==> config.mk <==
export PLATFORM = asap7
export DESIGN_NAME = parity_frame_rx
export DESIGN_NICKNAME = d
export VERILOG_FILES = /design/src/rtl/parity_frame_rx.sv
export SDC_FILE = /design/constraint.sdc
export NUM_CORES = 1
export LEC_CHECK = 0
export ABC_AREA = 0
export BUFFER_PORTS_ARGS = -buffer_cell BUFx2_ASAP7_75t_R
export CORE_ASPECT_RATIO = 0.5
export CORE_MARGIN = 2
export CORE_UTILIZATION = 55
export CORNER = TC
export CTS_CLUSTER_SIZE = 8
export DETAILED_ROUTE_END_ITERATION = 7
export GPL_ROUTABILITY_DRIVEN = 0
export GPL_TIMING_DRIVEN = 0
export PLACE_DENSITY = 0.91
export SLEW_MARGIN = 10
export SYNTH_ARGS = -nofsm -noshare
export SYNTH_HDL_FRONTEND = slang
export SYNTH_SLANG_ARGS = --single-unit
==> constraint.sdc <==
# times in ps, capacitances in fF
create_clock -name clk -period 230 [get_ports clk]
set_input_delay 46 -clock clk [delete_from_list [all_inputs] [get_ports clk]]
set_output_delay 46 -clock clk [all_outputs]
set_load 1 [all_outputs]
==> src/rtl/parity_frame_rx.sv <==
// parity_frame_rx
//   Serial parity-frame receiver. Consumes one bit per clock from the serial
//   line and reassembles frames of the form
//     start(0), DATA_W data bits (LSB first), parity bit, stop(1)
//   into words. Each completed frame is delivered with a one-cycle valid
//   pulse, qualified by parity-error and framing-error flags. Errored frames
//   are still delivered.
//
// Parameters
//   DATA_W  data bits per frame (2..16)
//   ODD     parity sense: 0 = even, 1 = odd
//
// Ports
//   clk       in   rising-edge clock, one serial bit sampled per edge
//   rst       in   synchronous active-high reset
//   x         in   serial line, idles high
//   data_out  out  last received word, held until the next frame completes
//   valid     out  one-cycle pulse when data_out/par_err/frm_err update
//   par_err   out  parity mismatch in the last frame
//   frm_err   out  stop bit sampled as 0 in the last frame
//   busy      out  high while a frame is in progress
//   err_cnt   out  saturating count of errored frames
//
// Build option
//   PARITY_RX_ERR_CNT_EN  when defined, err_cnt counts errored frames
//                         (saturating at 255); otherwise err_cnt is tied to 0.

module parity_frame_rx #(
    parameter int unsigned DATA_W = 8,
    parameter bit          ODD    = 1'b0
) (
    input  logic              clk,
    input  logic              rst,
    input  logic              x,
    output logic [DATA_W-1:0] data_out,
    output logic              valid,
    output logic              par_err,
    output logic              frm_err,
    output logic              busy,
    output logic [7:0]        err_cnt
);

    localparam int unsigned       CNT_W    = $clog2(DATA_W + 1);
    localparam logic [CNT_W-1:0]  CNT_LAST = CNT_W'(DATA_W - 1);

    typedef enum logic [1:0] {
        IDLE,
        DATA,
        PAR,
        STOP
    } state_e;

    state_e            state_q;
    logic [CNT_W-1:0]  cnt_q;
    logic [DATA_W-1:0] shift_q;
    logic              run_par_q;   // XOR of data bits seen so far
    logic              perr_pend_q; // parity verdict, held until the stop bit

    logic [DATA_W-1:0] data_out_q;
    logic              valid_q;
    logic              par_err_q;
    logic              frm_err_q;
    logic              busy_q;
    logic [7:0]        err_cnt_q;

    always_ff @(posedge clk) begin
        if (rst) begin
            state_q     <= IDLE;
            cnt_q       <= '0;
            shift_q     <= '0;
            run_par_q   <= 1'b0;
            perr_pend_q <= 1'b0;
            data_out_q  <= '0;
            valid_q     <= 1'b0;
            par_err_q   <= 1'b0;
            frm_err_q   <= 1'b0;
            busy_q      <= 1'b0;
            err_cnt_q   <= '0;
        end else begin
            valid_q <= 1'b0;
            case (state_q)
                IDLE: begin
                    if (!x) begin
                        cnt_q     <= '0;
                        run_par_q <= 1'b0;
                        busy_q    <= 1'b1;
                        state_q   <= DATA;
                    end
                end
                DATA: begin
                    // MSB-end shift: after DATA_W bits the first one sits in bit 0
                    shift_q   <= {x, shift_q[DATA_W-1:1]};
                    run_par_q <= run_par_q ^ x;
                    cnt_q     <= cnt_q + 1'b1;
                    if (cnt_q == CNT_LAST) begin
                        state_q <= PAR;
                    end
                end
                PAR: begin
                    perr_pend_q <= ((run_par_q ^ x) != ODD);
                    state_q     <= STOP;
                end
                STOP: begin
                    // The stop bit is always consumed here, even if it is 0
                    data_out_q <= shift_q;
                    par_err_q  <= perr_pend_q;
                    frm_err_q  <= ~x;
                    valid_q    <= 1'b1;
                    busy_q     <= 1'b0;
                    state_q    <= IDLE;
`ifdef PARITY_RX_ERR_CNT_EN
                    if ((perr_pend_q || !x) && (err_cnt_q != 8'hFF)) begin
                        err_cnt_q <= err_cnt_q + 8'd1;
                    end
`endif
                end
                default: begin
                    state_q <= IDLE;
                    busy_q  <= 1'b0;
                end
            endcase
        end
    end

    assign data_out = data_out_q;
    assign valid    = valid_q;
    assign par_err  = par_err_q;
    assign frm_err  = frm_err_q;
    assign busy     = busy_q;

`ifdef PARITY_RX_ERR_CNT_EN
    assign err_cnt  = err_cnt_q;
`else
    assign err_cnt  = 8'd0;
`endif

endmodule

Word-level counts from Yosys, hierarchy flattened. Cells that the tools add are included.

Flip-flop bits (word level): 28. Input port bits: 3. Word-level logic and storage cells: 35.

Add/subtract/negate cells: 1. Equality and inequality tests: 6. Muxes and demuxes: 10. Bitwise logic cells: 2. Reduce and logical (&&, ||, !) cells: 6.

Operators with widths (number): $pmux 2 s4 (1); $pmux 4 s2 (1); $reduce_and 2->1 (3); $add 4x1->4 const B (1); $eq 2x2->1 const B (2); $eq 4x3->1 const B (1); $mux 2 (2); $mux 4 (1); $ne 2x2->1 const B (2); $pmux 1 s2 (2); $reduce_bool 2->1 (2); $mux 1 (3); $eq 2x1->1 const B (1); $logic_not 2->1 (1); $not 1->1 (1); $xor 1x1->1 (1).

Longest topological paths before layout. Gate-level depths: netlist (run 1).

Depth in word-level cells: 3. Mapped depth: 5. Mapped depth without buffers: 4.

Worst setup path before layout (run 1). OpenSTA, ideal clock, no wires.

Path kind: register to register. Start point: register state_q[0]. End point: register data_out_q[7] (netlist: data_out[7]). Library setup time: 20.1 ps. Arrival: 180.7 ps. Data required time: 209.9 ps. Slack: 29.1 ps. Stages on the path, launching flop included: 5. Path buffers: 1. Cell sequence: DFFHQNx1 > NOR2x1 > BUFx3 > NAND2x1 > OA211x2.

Cells in the longest elaborated chain, start to end: 1.

Ends and longest elaborated chain: start, declared (line 53) `state_e state_q;`; start signal, assigned (line 68) `state_q <= IDLE;`; start signal, assigned (line 87) `state_q <= DATA;`; start signal, assigned (line 96) `state_q <= PAR;`; $eq 2x2->1 (line 81) `case (state_q)`; end signal, assigned (line 105) `data_out_q <= shift_q;`; end, declared (line 59) `logic [DATA_W-1:0] data_out_q;`.

No other way between the ends. A chain may end at the register's enable or synchronous reset.

Worst setup path in the final report (run 1).
Start point: register state_q[0]. End point: register data_out_q[5] (netlist: data_out[5]).

Same word-level chain as after synthesis.

==> key figures, run 1 <==
Logic synthesis
  • Synth unique cells: 24
  • Post-synth top area share: 44.91%
  • Number of instances in the synthesized netlist: 143
  • Post-synthesis register bit count: 28
  • Area leader, netlist: DFFHQNx1
  • Proportion of synthesized chip area in sequential cells: between 40% and 50%
  • Cell types occupying the most area after synthesis: DFFHQNx1 (45%), OA211x2 (13%), NAND2x1 (8.7%), INVx1 (5.5%), BUFx2 (4.8%)
  • Netlist Area Pre-Place: 18.18 sq um
  • Mapped Avg Cell Area: 0.1271 sq um
  • Count of synthesis-stage warnings from yosys: 1

Finish
  • Multi-input gate area: 7.567 sq um
  • Total Nets Final: between 150 and 200
  • Synth-to-Final Area Change: 13.39%
  • Sequential cell area in the final layout: 8.165 sq um
  • Most common cell after layout, fill and taps aside: BUFx2
  • Inserted Diodes: 0
  • Fill cell total of the finished layout: 155
  • Commonest non-fill, non-tap cells in the layout: BUFx2 (29), DFFHQNx1 (28), INVx1 (23), OA211x2 (20), NAND2x1 (18)
  • Final core utilization: around 68%
  • Proportion of layout cells with a drive suffix above 1: 39.29%

Job
  • Max cap viols: 0

Floorplanning
  • Height of the die: between 8 and 9 um
  • Chip width: 12.13 um
  • Floorplan die area: approximately 100 sq um
  • Floorplan Core Area: between 30 and 40 sq um
  • Placement row count: 14
  • Starting Density: 59.78%
  • Io pins: 23

Setup path
  • Critical Path End Type: flop
  • Nature of the critical path startpoint: flop
  • Critical path data required time: 273 ps
  • Max FO, Critical Path: 10
  • Startpoint-to-endpoint class of the critical path: reg2reg
  • Worst path arrival time: around 260 ps
  • Register-to-register path setup slack: 9 ps

STA
  • Period utilization: 95.87%
  • Count of pins over their slew limit: 0
  • Worst slew margin: 75.55%
  • Final worst setup slack: about 9.5 ps
  • Final Hold Fails: 0
  • Worst Clk Skew: a little over 5 ps
  • Final setup violation count: 0
  • Final worst path period need: 220.5 ps
  • Worst slew pin tran: between 70 and 80 ps
  • RSZ-0062 raised after global routing: false
  • Achievable clock frequency: roughly 4500 MHz
  • Total negative slack for setup checks: 0 ps

Clocking
  • Max H-tree Level: 1
  • TritonCTS clock tree: done
  • Maximum buffer depth of the clock tree: 2
  • Clock latency reported for the late side of the worst-skew pair: approximately 53 ps
  • Clk root buf: BUFx2
  • Post_cts resized: 0
  • Clock-pin slew on the worst setup and hold paths: 48 ps
  • TritonCTS buffer count: 3
  • TritonCTS Sinks: 28

Drt
  • Vias after detailed routing: between 1000 and 1500
  • Drc violations: 0
  • DR pass1 iterations: 2
  • Final wirelength: slightly below 300 um
  • Routed wire length per instance: around 1.5 um
  • Remaining antenna violation count: 0
  • 1st-iter DRT viols: 50
  • Avg Vias per Cell: 6.056

Global routing
  • Final global-route overflow total: 0
  • Via count of the first global-routing pass: 1072
  • Total global routing track utilization: 3.808%
  • Global-route wire length before repair: 493 um
  • Maximum number of pins on one net before global-route repair: 17

Pwr
  • Power Density: about 13000 nW/um^2
  • Static Leakage: 19.28 nW
  • VDD IR max: 0.003580 V

Place
  • Number of buffers inserted by port buffering: 13
  • Setup Slack @ Placement: about 14 ps
  • Detail Placement HPWL: roughly 220 um

Outcome
  • Result of the run: finished, final reports clean

Min path
  • Kind of path behind the tightest hold check: in2reg
synth_stat cells:
library cell / n
AOI21x1: 4
XNOR2x2: 1
INVx4: 1
BUFx3: 2
AND4x1: 1
OAI21x1: 1
OR2x2: 1
BUFx2: 12
TIELOx1: 1
AO33x2: 1
AND2x2: 1
NAND2x2: 1
BUFx6f: 1
AND3x1: 2
DFFHQNx1: 28
OA211x2: 20
BUFx4f: 1
NOR2x1: 5
OR3x1: 3
INVx1: 23
AO21x1: 8
NOR3x1: 1
NAND2x1: 18
OA21x2: 6
sequential cells by signal, indices dropped and copies added (netlist names):
| name | cells |
|---|---|
| data_out | 8 |
| cnt_q | 4 |
| busy | 1 |
| par_err | 1 |
| valid | 1 |
| perr_pend_q | 1 |
| run_par_q | 1 |
| shift_q | 8 |
| frm_err | 1 |
| state_q | 2 |
where the power goes:
group	internal, W	switching (W)	total, W
sequential	0.000153	0.00000770	0.000160
combinational	0.0000217	0.0000193	0.0000410
clock	0.0000155	0.0000447	0.0000602
total	0.000190	0.0000717	0.000262
worst paths after layout:
check	from	endpoint	cells past startpoint
hold / removal	rst	cnt_q[3]$_SDFFE_PP0P_	3
hold reg to reg	cnt_q[3]$_SDFFE_PP0P_	cnt_q[3]$_SDFFE_PP0P_	2
setup / recovery	state_q[0]$_SDFFE_PP0P_	data_out[5]$_SDFFE_PP0P_	4
setup reg to reg	state_q[0]$_SDFFE_PP0P_	data_out[5]$_SDFFE_PP0P_	4
kinds of logic after synthesis:
family                    after synthesis  share of synthesized area [%]
buffers and inverters                  40                          13.23
xor gates and xnor gates                1                         0.8821
AOI/OAI and AO/OA                      40                          24.06
other                                   1                         0.2406
and+or+nand+nor                        33                          16.68
DFF                                    28                          44.91
final cells by class:
type,count,area share [%]
Sequential cell,28,39.60
Clock buffer,3,1.061
Tie cell,8,1.697
Clock inverter,1,0.3536
Inverter,24,5.304
Tap cell,28,3.960
Timing Repair Buffer,14,4.950
Buffer,16,6.365
Multi-Input combinational cell,74,36.70
critical path, stage by stage, from the launching register on:
cell	delay [ps]
DFFHQNx1	92
NOR2x1	35
BUFx3	39
NAND2x1	15
OA211x2	28
per-stage QoR:
step | total power [W] | cell area [sq um] | hold slack, ps | instances
finish | 0.0002617 | 20.62 | 13.47 | 196
global route | 0.0002681 | 20.62 | 12.49 | 196
CTS | 0.0002606 | 20.62 | 14.09 | 196
detailed placement | 0.0002073 | 20.25 | 63.10 | 191
global placement | 0.0002066 | 20.25 | 62.85 | 191
floorplan | 0.0002025 | 18.49 | 60.64 | 150
metal layers:
metal / track usage (%) / vias to the layer above / routed length (um)
M5: 1.170 / 0 / 9
M1: - / 500 / -
M4: 1.653 / 11 / 31
M6: 0 / 0 / 0
M3: 7.161 / 69 / 131
M7: 0 / - / 0
M2: 8.554 / 607 / 122
what timing repair did:
item,CTS,global route
hold buffers,1,0
endpoints found under the hold margin,4,0
setup buffers,0,0
endpoints found under the setup margin,0,0
No activity file was read; power rests on OpenSTA's default activity.
==> run 2, diff against run 1 <==
==> constraint.sdc (replaced) <==
# times in ps, capacitances in fF
create_clock -name clk -period 210 [get_ports clk]
set_input_delay 21 -clock clk [delete_from_list [all_inputs] [get_ports clk]]
set_output_delay 21 -clock clk [all_outputs]
set_load 1 [all_outputs]
==> run 2 against run 1 <==
Effect of this change: sequential share of layout area fell by 0.36 points; via count rose by 1.1%; die area did not move; sequential power rose by 9%; power rose by 10%; cell count rose by 1.5%; critical endpoint unchanged; largest cell class unchanged; highest routed layer unchanged.
==> key figures, run 2 (same netlist as run 1, synthesis figures left out) <==
Floorplanning
  • Io pins: 23 (unchanged)
  • Floorplan Core Area: 30.41 sq um (unchanged)
  • Placement row count: 14 (unchanged)
  • Starting Density: 59.78% (unchanged)
  • Floorplan die area: 97.85 sq um (unchanged)
  • Chip width: 12.13 um (unchanged)
  • Height of the die: 8.066 um (unchanged)

Setup path
  • Critical path depth in cells: 4 (unchanged)
  • Startpoint-to-endpoint class of the critical path: reg2reg
  • Worst path arrival time: 240 ps (-24 ps)
  • Critical Path End Type: flop
  • Max FO, Critical Path: 10 (unchanged)
  • Cell chain of the critical path: NOR2x1, BUFx3, NAND2x1, OA211x2
  • Master of the slowest instance on the critical path: DFFHQNx2
  • CP top delay family: flip-flops
  • Critical path data required time: 253 ps (-21 ps)
  • Nature of the critical path startpoint: flop
  • Crit path largest cell delay: 81 ps (-10 ps)
  • Total buffers and inverters traversed by the critical path: 1 (unchanged)
  • Path depth of the worst reg2reg path: 4 (unchanged)

Place
  • Number of buffers inserted by port buffering: 13 (unchanged)
  • Setup Slack @ Placement: -5.983 ps (-20.00 ps)
  • Detail Placement HPWL: 222.4 um (unchanged)
  • Area after detailed placement: 20.25 sq um (unchanged)

Clocking
  • Clock latency reported for the late side of the worst-skew pair: 53 ps (about the same)
  • Maximum buffer depth of the clock tree: 2 (unchanged)
  • Clock-pin slew on the worst setup and hold paths: 48 ps (about the same)
  • TritonCTS clock tree: done
  • TritonCTS Sinks: 28 (unchanged)
  • Max H-tree Level: 1 (unchanged)
  • Clk root buf: BUFx2
  • TritonCTS buffer count: 3 (unchanged)

Finish
  • Most common cell after layout, fill and taps aside: BUFx2
  • Total Nets Final: 175 (+1.7%)
  • Synth-to-Final Area Change: 14.84%
  • Cell area after layout: 20.88 sq um (+1.3%)
  • Final core utilization: 68.65% (+0.86 points)
  • Inserted Diodes: 0 (unchanged)
  • Fill cell total of the finished layout: 151 (-2.6%)
  • Proportion of layout cells with a drive suffix above 1: 41.52% (+2.2 points)
  • Commonest non-fill, non-tap cells in the layout: BUFx2 (31), DFFHQNx1 (26), INVx1 (23), OA211x2 (20), NAND2x1 (18)

STA
  • Achievable clock frequency: 5056 MHz (+11%)
  • Final worst path period need: 197.8 ps (-22.71 ps)
  • Worst Clk Skew: 5.038 ps (-0.04772 ps)
  • Final setup violation count: 0 (unchanged)
  • Total negative slack for setup checks: 0 ps (unchanged)
  • Final Hold Fails: 0 (unchanged)
  • RSZ-0062 raised after global routing: false
  • Worst slew pin tran: 58.32 ps (-19.91 ps)
  • Worst slew margin: 81.78% (+6.2 points)
  • Period utilization: 94.19% (-1.7 points)
  • Worst hold margin: 8.003 ps (-5.464 ps)
  • Final worst setup slack: 12.20 ps (+2.706 ps)
  • Count of pins over their slew limit: 0 (unchanged)

Job
  • Max cap viols: 0 (unchanged)

Drt
  • 1st-iter DRT viols: 38 (-24%)
  • DR pass1 iterations: 2 (unchanged)
  • Routed wire length per instance: 1.482 um (-1.2%)
  • Drc violations: 0 (unchanged)
  • Vias after detailed routing: 1200 (+1.1%)
  • Remaining antenna violation count: 0 (unchanged)
  • Final wirelength: 295 um (+0.34%)
  • Avg Vias per Cell: 6.030 (-0.43%)

Min path
  • Number of cells traversed by the worst hold path: 4 (+1)
  • Kind of path behind the tightest hold check: in2reg

Global routing
  • Maximum number of pins on one net before global-route repair: 17 (unchanged)
  • Via count of the first global-routing pass: 1076 (+0.37%)
  • Global-route wire length before repair: 495 um (+0.41%)
  • Total global routing track utilization: 3.836% (+0.028 points)
  • Final global-route overflow total: 0 (unchanged)

Pwr
  • VDD IR max: 0.003872 V (+8.2%)
  • Static Leakage: 19.64 nW (+1.9%)
  • Power Density: 13780 nW/um^2 (+8.6%)

Outcome
  • Result of the run: finished, final reports clean
[run 2: cell count changes in the layout (fill, tap and decap cells not counted), sizes merged]
cell	change
BUF	+3
[run 2: final cells by class]
class / count / area, sq um / area share (%)
flip-flops and latches: 28 / 8.194 / 39.25
multi-input cells: 74 / 7.567 / 36.24
plain buffers: 16 / 1.312 / 6.285
repair buffers: 17 / 1.254 / 6.006
inverters: 24 / 1.094 / 5.237
well taps: 28 / 0.8165 / 3.911
tie cells: 8 / 0.3499 / 1.676
clock buffers: 3 / 0.2187 / 1.047
clock inverters: 1 / 0.07290 / 0.3492
[run 2: tightest hold or removal path, stage by stage]
cell    delay (ps)
BUFx2           14
BUFx4f          16
NOR2x1           8
AO33x2          24
[run 2: timing repair]
action                                  in CTS  in global routing
setup buffers                                0                  1
pin swaps                                    0                  0
hold endpoints to repair                     5                  1
hold buffers                                 2                  1
resized for setup                            1                  1
gates cloned                                 0                  0
endpoints found under the setup margin       9                  8
[run 2: routing by layer]
layer	track usage, %	up-vias	wire, um
M1	-	506	-
M2	8.590	607	121
M3	7.254	76	129
M4	1.653	11	35
M5	1.170	0	8
M6	0	0	0
M7	0	-	0
[run 2: final timing paths]
| path | from | to | slack, ps |
|---|---|---|---|
| worst min-delay path | rst | cnt_q[2]$_SDFFE_PP0P_ | 8 |
| worst max register to register | state_q[1]$_SDFFE_PP0P_ | data_out[5]$_SDFFE_PP0P_ | 12 |
| worst min register to register | cnt_q[3]$_SDFFE_PP0P_ | cnt_q[3]$_SDFFE_PP0P_ | 67 |
| worst max-delay path | state_q[1]$_SDFFE_PP0P_ | data_out[5]$_SDFFE_PP0P_ | 12 |
[run 2: stage by stage]
| step | total power [W] | std cells |
|---|---|---|
| finish | 0.0002877 | 199 |
| global route | 0.0002954 | 199 |
| CTS | 0.0002860 | 197 |
| detailed placement | 0.0002270 | 191 |
| global placement | 0.0002262 | 191 |
| floorplan | 0.0002218 | 150 |
[run 2: report_power, final]
| part | leakage, nW | total (W) | internal, W | switching [W] |
|---|---|---|---|---|
| sequential | 6.31 | 0.000175 | 0.000167 | 0.00000791 |
| combinational | 13.1 | 0.0000471 | 0.0000250 | 0.0000220 |
| clock | 0.281 | 0.0000653 | 0.0000170 | 0.0000483 |
| total | 19.6 | 0.000288 | 0.000210 | 0.0000782 |
==> run 3, diff against run 2 <==
--- a/config.mk
+++ b/config.mk
@@ -9,13 +9,14 @@
 export BUFFER_PORTS_ARGS = -buffer_cell BUFx2_ASAP7_75t_R
 export CORE_ASPECT_RATIO = 0.5
 export CORE_MARGIN = 2
-export CORE_UTILIZATION = 55
+export CORE_UTILIZATION = 56
 export CORNER = TC
+export CTS_BUF_LIST = BUFx4_ASAP7_75t_R
 export CTS_CLUSTER_SIZE = 8
 export DETAILED_ROUTE_END_ITERATION = 7
 export GPL_ROUTABILITY_DRIVEN = 0
 export GPL_TIMING_DRIVEN = 0
-export PLACE_DENSITY = 0.91
+export PLACE_DENSITY = 0.92
 export SLEW_MARGIN = 10
 export SYNTH_ARGS = -nofsm -noshare
 export SYNTH_HDL_FRONTEND = slang
==> run 3 against run 2 <==
Effect of this change: register-to-register slack lost 3 ps; largest power group unchanged; combinational power shrank 4%; power is 3.6% higher; cell count fell by 1.0%; first-iteration DRC count increased by 11%; clock-buffer cell count unchanged; highest routed layer unchanged; clock skew is 1.6 ps lower; setup slack worse by 3.1 ps.
==> key figures, run 3 (same netlist as run 1, synthesis figures left out) <==
Clocking
  • Max H-tree Level: 1 (unchanged)
  • Post-CTS setup buffer count: 0 (unchanged)
  • TritonCTS Sinks: 28 (unchanged)
  • Clock-pin slew on the worst setup and hold paths: 28 ps (-20 ps)
  • Clk root buf: BUFx4
  • TritonCTS buffer count: 3 (unchanged)
  • Maximum buffer depth of the clock tree: 2 (unchanged)
  • Clock latency reported for the late side of the worst-skew pair: 56 ps (+2 ps)
  • TritonCTS clock tree: done

Place
  • Number of buffers inserted by port buffering: 13 (unchanged)
  • Number of placed instances, taps included: 191 (unchanged)
  • Detail Placement HPWL: 224.5 um (+0.94%)
  • Setup Slack @ Placement: -3.073 ps (+2.910 ps)

Finish
  • Proportion of layout cells with a drive suffix above 1: 40.24% (-1.3 points)
  • Commonest non-fill, non-tap cells in the layout: BUFx2 (27), DFFHQNx1 (27), INVx1 (23), OA211x2 (20), NAND2x1 (18)
  • Total Nets Final: 173 (-1.1%)
  • Final core utilization: 68.82% (+0.17 points)
  • Synth-to-Final Area Change: 14.36%
  • Number of standard cells in the final layout excluding fillers: 197 (-1.0%)
  • Inserted Diodes: 0 (unchanged)

Floorplanning
  • Placement row count: 14 (unchanged)
  • Height of the die: 8.029 um (-0.46%)
  • Floorplan Core Area: 30.21 sq um (-0.67%)
  • Chip width: 12.06 um (-0.60%)
  • Starting Density: 60.18% (+0.40 points)
  • Floorplan die area: 96.81 sq um (-1.1%)
  • Io pins: 23 (unchanged)

STA
  • Count of pins over their slew limit: 0 (unchanged)
  • Achievable clock frequency: 4978 MHz (-1.5%)
  • Total negative slack for setup checks: 0 ps (unchanged)
  • Worst slew margin: 79.67% (-2.1 points)
  • Final worst path period need: 200.9 ps (+3.105 ps)
  • Period utilization: 95.67% (+1.5 points)
  • Worst slew pin tran: 65.05 ps (+6.736 ps)
  • Final worst setup slack: 9.100 ps (-3.105 ps)
  • Worst Clk Skew: 3.475 ps (-1.563 ps)
  • Final Hold Fails: 0 (unchanged)
  • RSZ-0062 raised after global routing: false
  • Final setup violation count: 0 (unchanged)

Drt
  • Drc violations: 0 (unchanged)
  • Vias after detailed routing: 1183 (-1.4%)
  • Final wirelength: 290 um (-1.7%)
  • 1st-iter DRT viols: 42 (+11%)
  • Routed length on M2: 126 um (+4.1%)
  • DR pass1 iterations: 2 (unchanged)
  • Remaining antenna violation count: 0 (unchanged)
  • Avg Vias per Cell: 6.005 (-0.42%)
  • Routed wire length per instance: 1.472 um (-0.70%)
  • Detail Route M3 WL: 128 um (-0.78%)
  • Routed length on M4: 30 um (-14%)
  • Max layer used: M5

Pwr
  • Net switching power: 0.00007795 W (-0.31%)
  • Comb pwr share: 15.2% (-1.2 points)
  • Switching power as a share of total power: 26.15% (-1.0 points)
  • VDD IR max: 0.003178 V (-18%)
  • Power Density: 14340 nW/um^2 (+4.0%)
  • Internal Dissipation: 0.0002201 W (+5.1%)
  • Sequential cell fraction of total power: 59.1% (-1.9 points)
  • Clock network power share: 25.7% (+3.0 points)
  • Overall power: 0.0002981 W (+3.6%)
  • Static Leakage: 19.55 nW (-0.45%)

Global routing
  • Final global-route overflow total: 0 (unchanged)
  • Maximum number of pins on one net before global-route repair: 17 (unchanged)
  • Via count of the first global-routing pass: 1104 (+2.6%)
  • Total global routing track utilization: 3.686% (-0.15 points)
  • Global-route wire length before repair: 481 um (-2.8%)

Setup path
  • Nature of the critical path startpoint: flop
  • Crit path largest cell delay: 81 ps (about the same)
  • Startpoint-to-endpoint class of the critical path: reg2reg
  • Worst path arrival time: 246 ps (+6 ps)
  • Cell chain of the critical path: NOR2x1, BUFx3, NAND2x1, OA211x2
  • Start point of the critical path: state_q[1]$_SDFFE_PP0P_
  • Max FO, Critical Path: 10 (unchanged)
  • Master of the slowest instance on the critical path: DFFHQNx1
  • Critical Path End Type: flop
  • Critical path data required time: 255 ps (+3 ps)
  • RR Startpoint: state_q[1]$_SDFFE_PP0P_

Min path
  • Startpoint of the worst hold path: x
  • Kind of path behind the tightest hold check: in2reg

Job
  • Max cap viols: 0 (unchanged)

Outcome
  • Result of the run: finished, final reports clean
run 3: per-stage QoR:
stage / hold WS [ps] / area (sq um)
after detailed placement: 37.91 / 20.25
after floorplan: 35.64 / 18.49
after CTS: 3.962 / 20.79
after global placement: 37.78 / 20.25
final: 5.086 / 20.79
after global routing: 2.262 / 20.79
run 3: area by class of cell:
class                           instances  area, sq um
Tie cell                                8       0.3499
Clock inverter                          1      0.07290
Clock buffer                            3       0.3062
Tap cell                               28       0.8165
Timing Repair Buffer                   15        1.094
Multi-Input combinational cell         74        7.567
Fill cell                             169        9.419
Buffer                                 16        1.312
Inverter                               24        1.094
Sequential cell                        28        8.179
run 3: repair_timing:
item                                    in CTS  in global routing
hold buffers                                 2                  0
endpoints found under the setup margin       8                  0
gates resized for setup                      1                  0
hold endpoints to repair                     5                  0
run 3: path summary, 6_finish.rpt:
path                              endpoint  slack (ps)  cells past startpoint
hold / removal     shift_q[7]$_SDFFE_PP0P_           5                      2
hold reg to reg      cnt_q[3]$_SDFFE_PP0P_          68                      2
setup / recovery  data_out[7]$_SDFFE_PP0P_           9                      4
setup reg to reg  data_out[7]$_SDFFE_PP0P_           9                      4
run 3: power by group through the flow:
stage	clock network, W	registers (W)	logic (W)
floorplan	0	0.000182	0.0000397
global placement	0	0.000183	0.0000435
detailed placement	0	0.000183	0.0000441
CTS	0.0000770	0.000176	0.0000449
global route	0.0000818	0.000177	0.0000473
finish	0.0000766	0.000176	0.0000454
run 3: worst max-delay path, delay by kind of cell, from the launching register on:
family,cells,cell delay (ps)
buffers and inverters,1,36
and+or+nand+nor,2,43
DFF,1,81
AOI/OAI and AO/OA,1,28
run 3: metal layers:
layer,vias to the layer above,track usage (%)
M1,502,-
M2,594,8.590
M3,76,6.529
M4,11,1.895
M5,0,0.9294
M6,0,0
M7,-,0
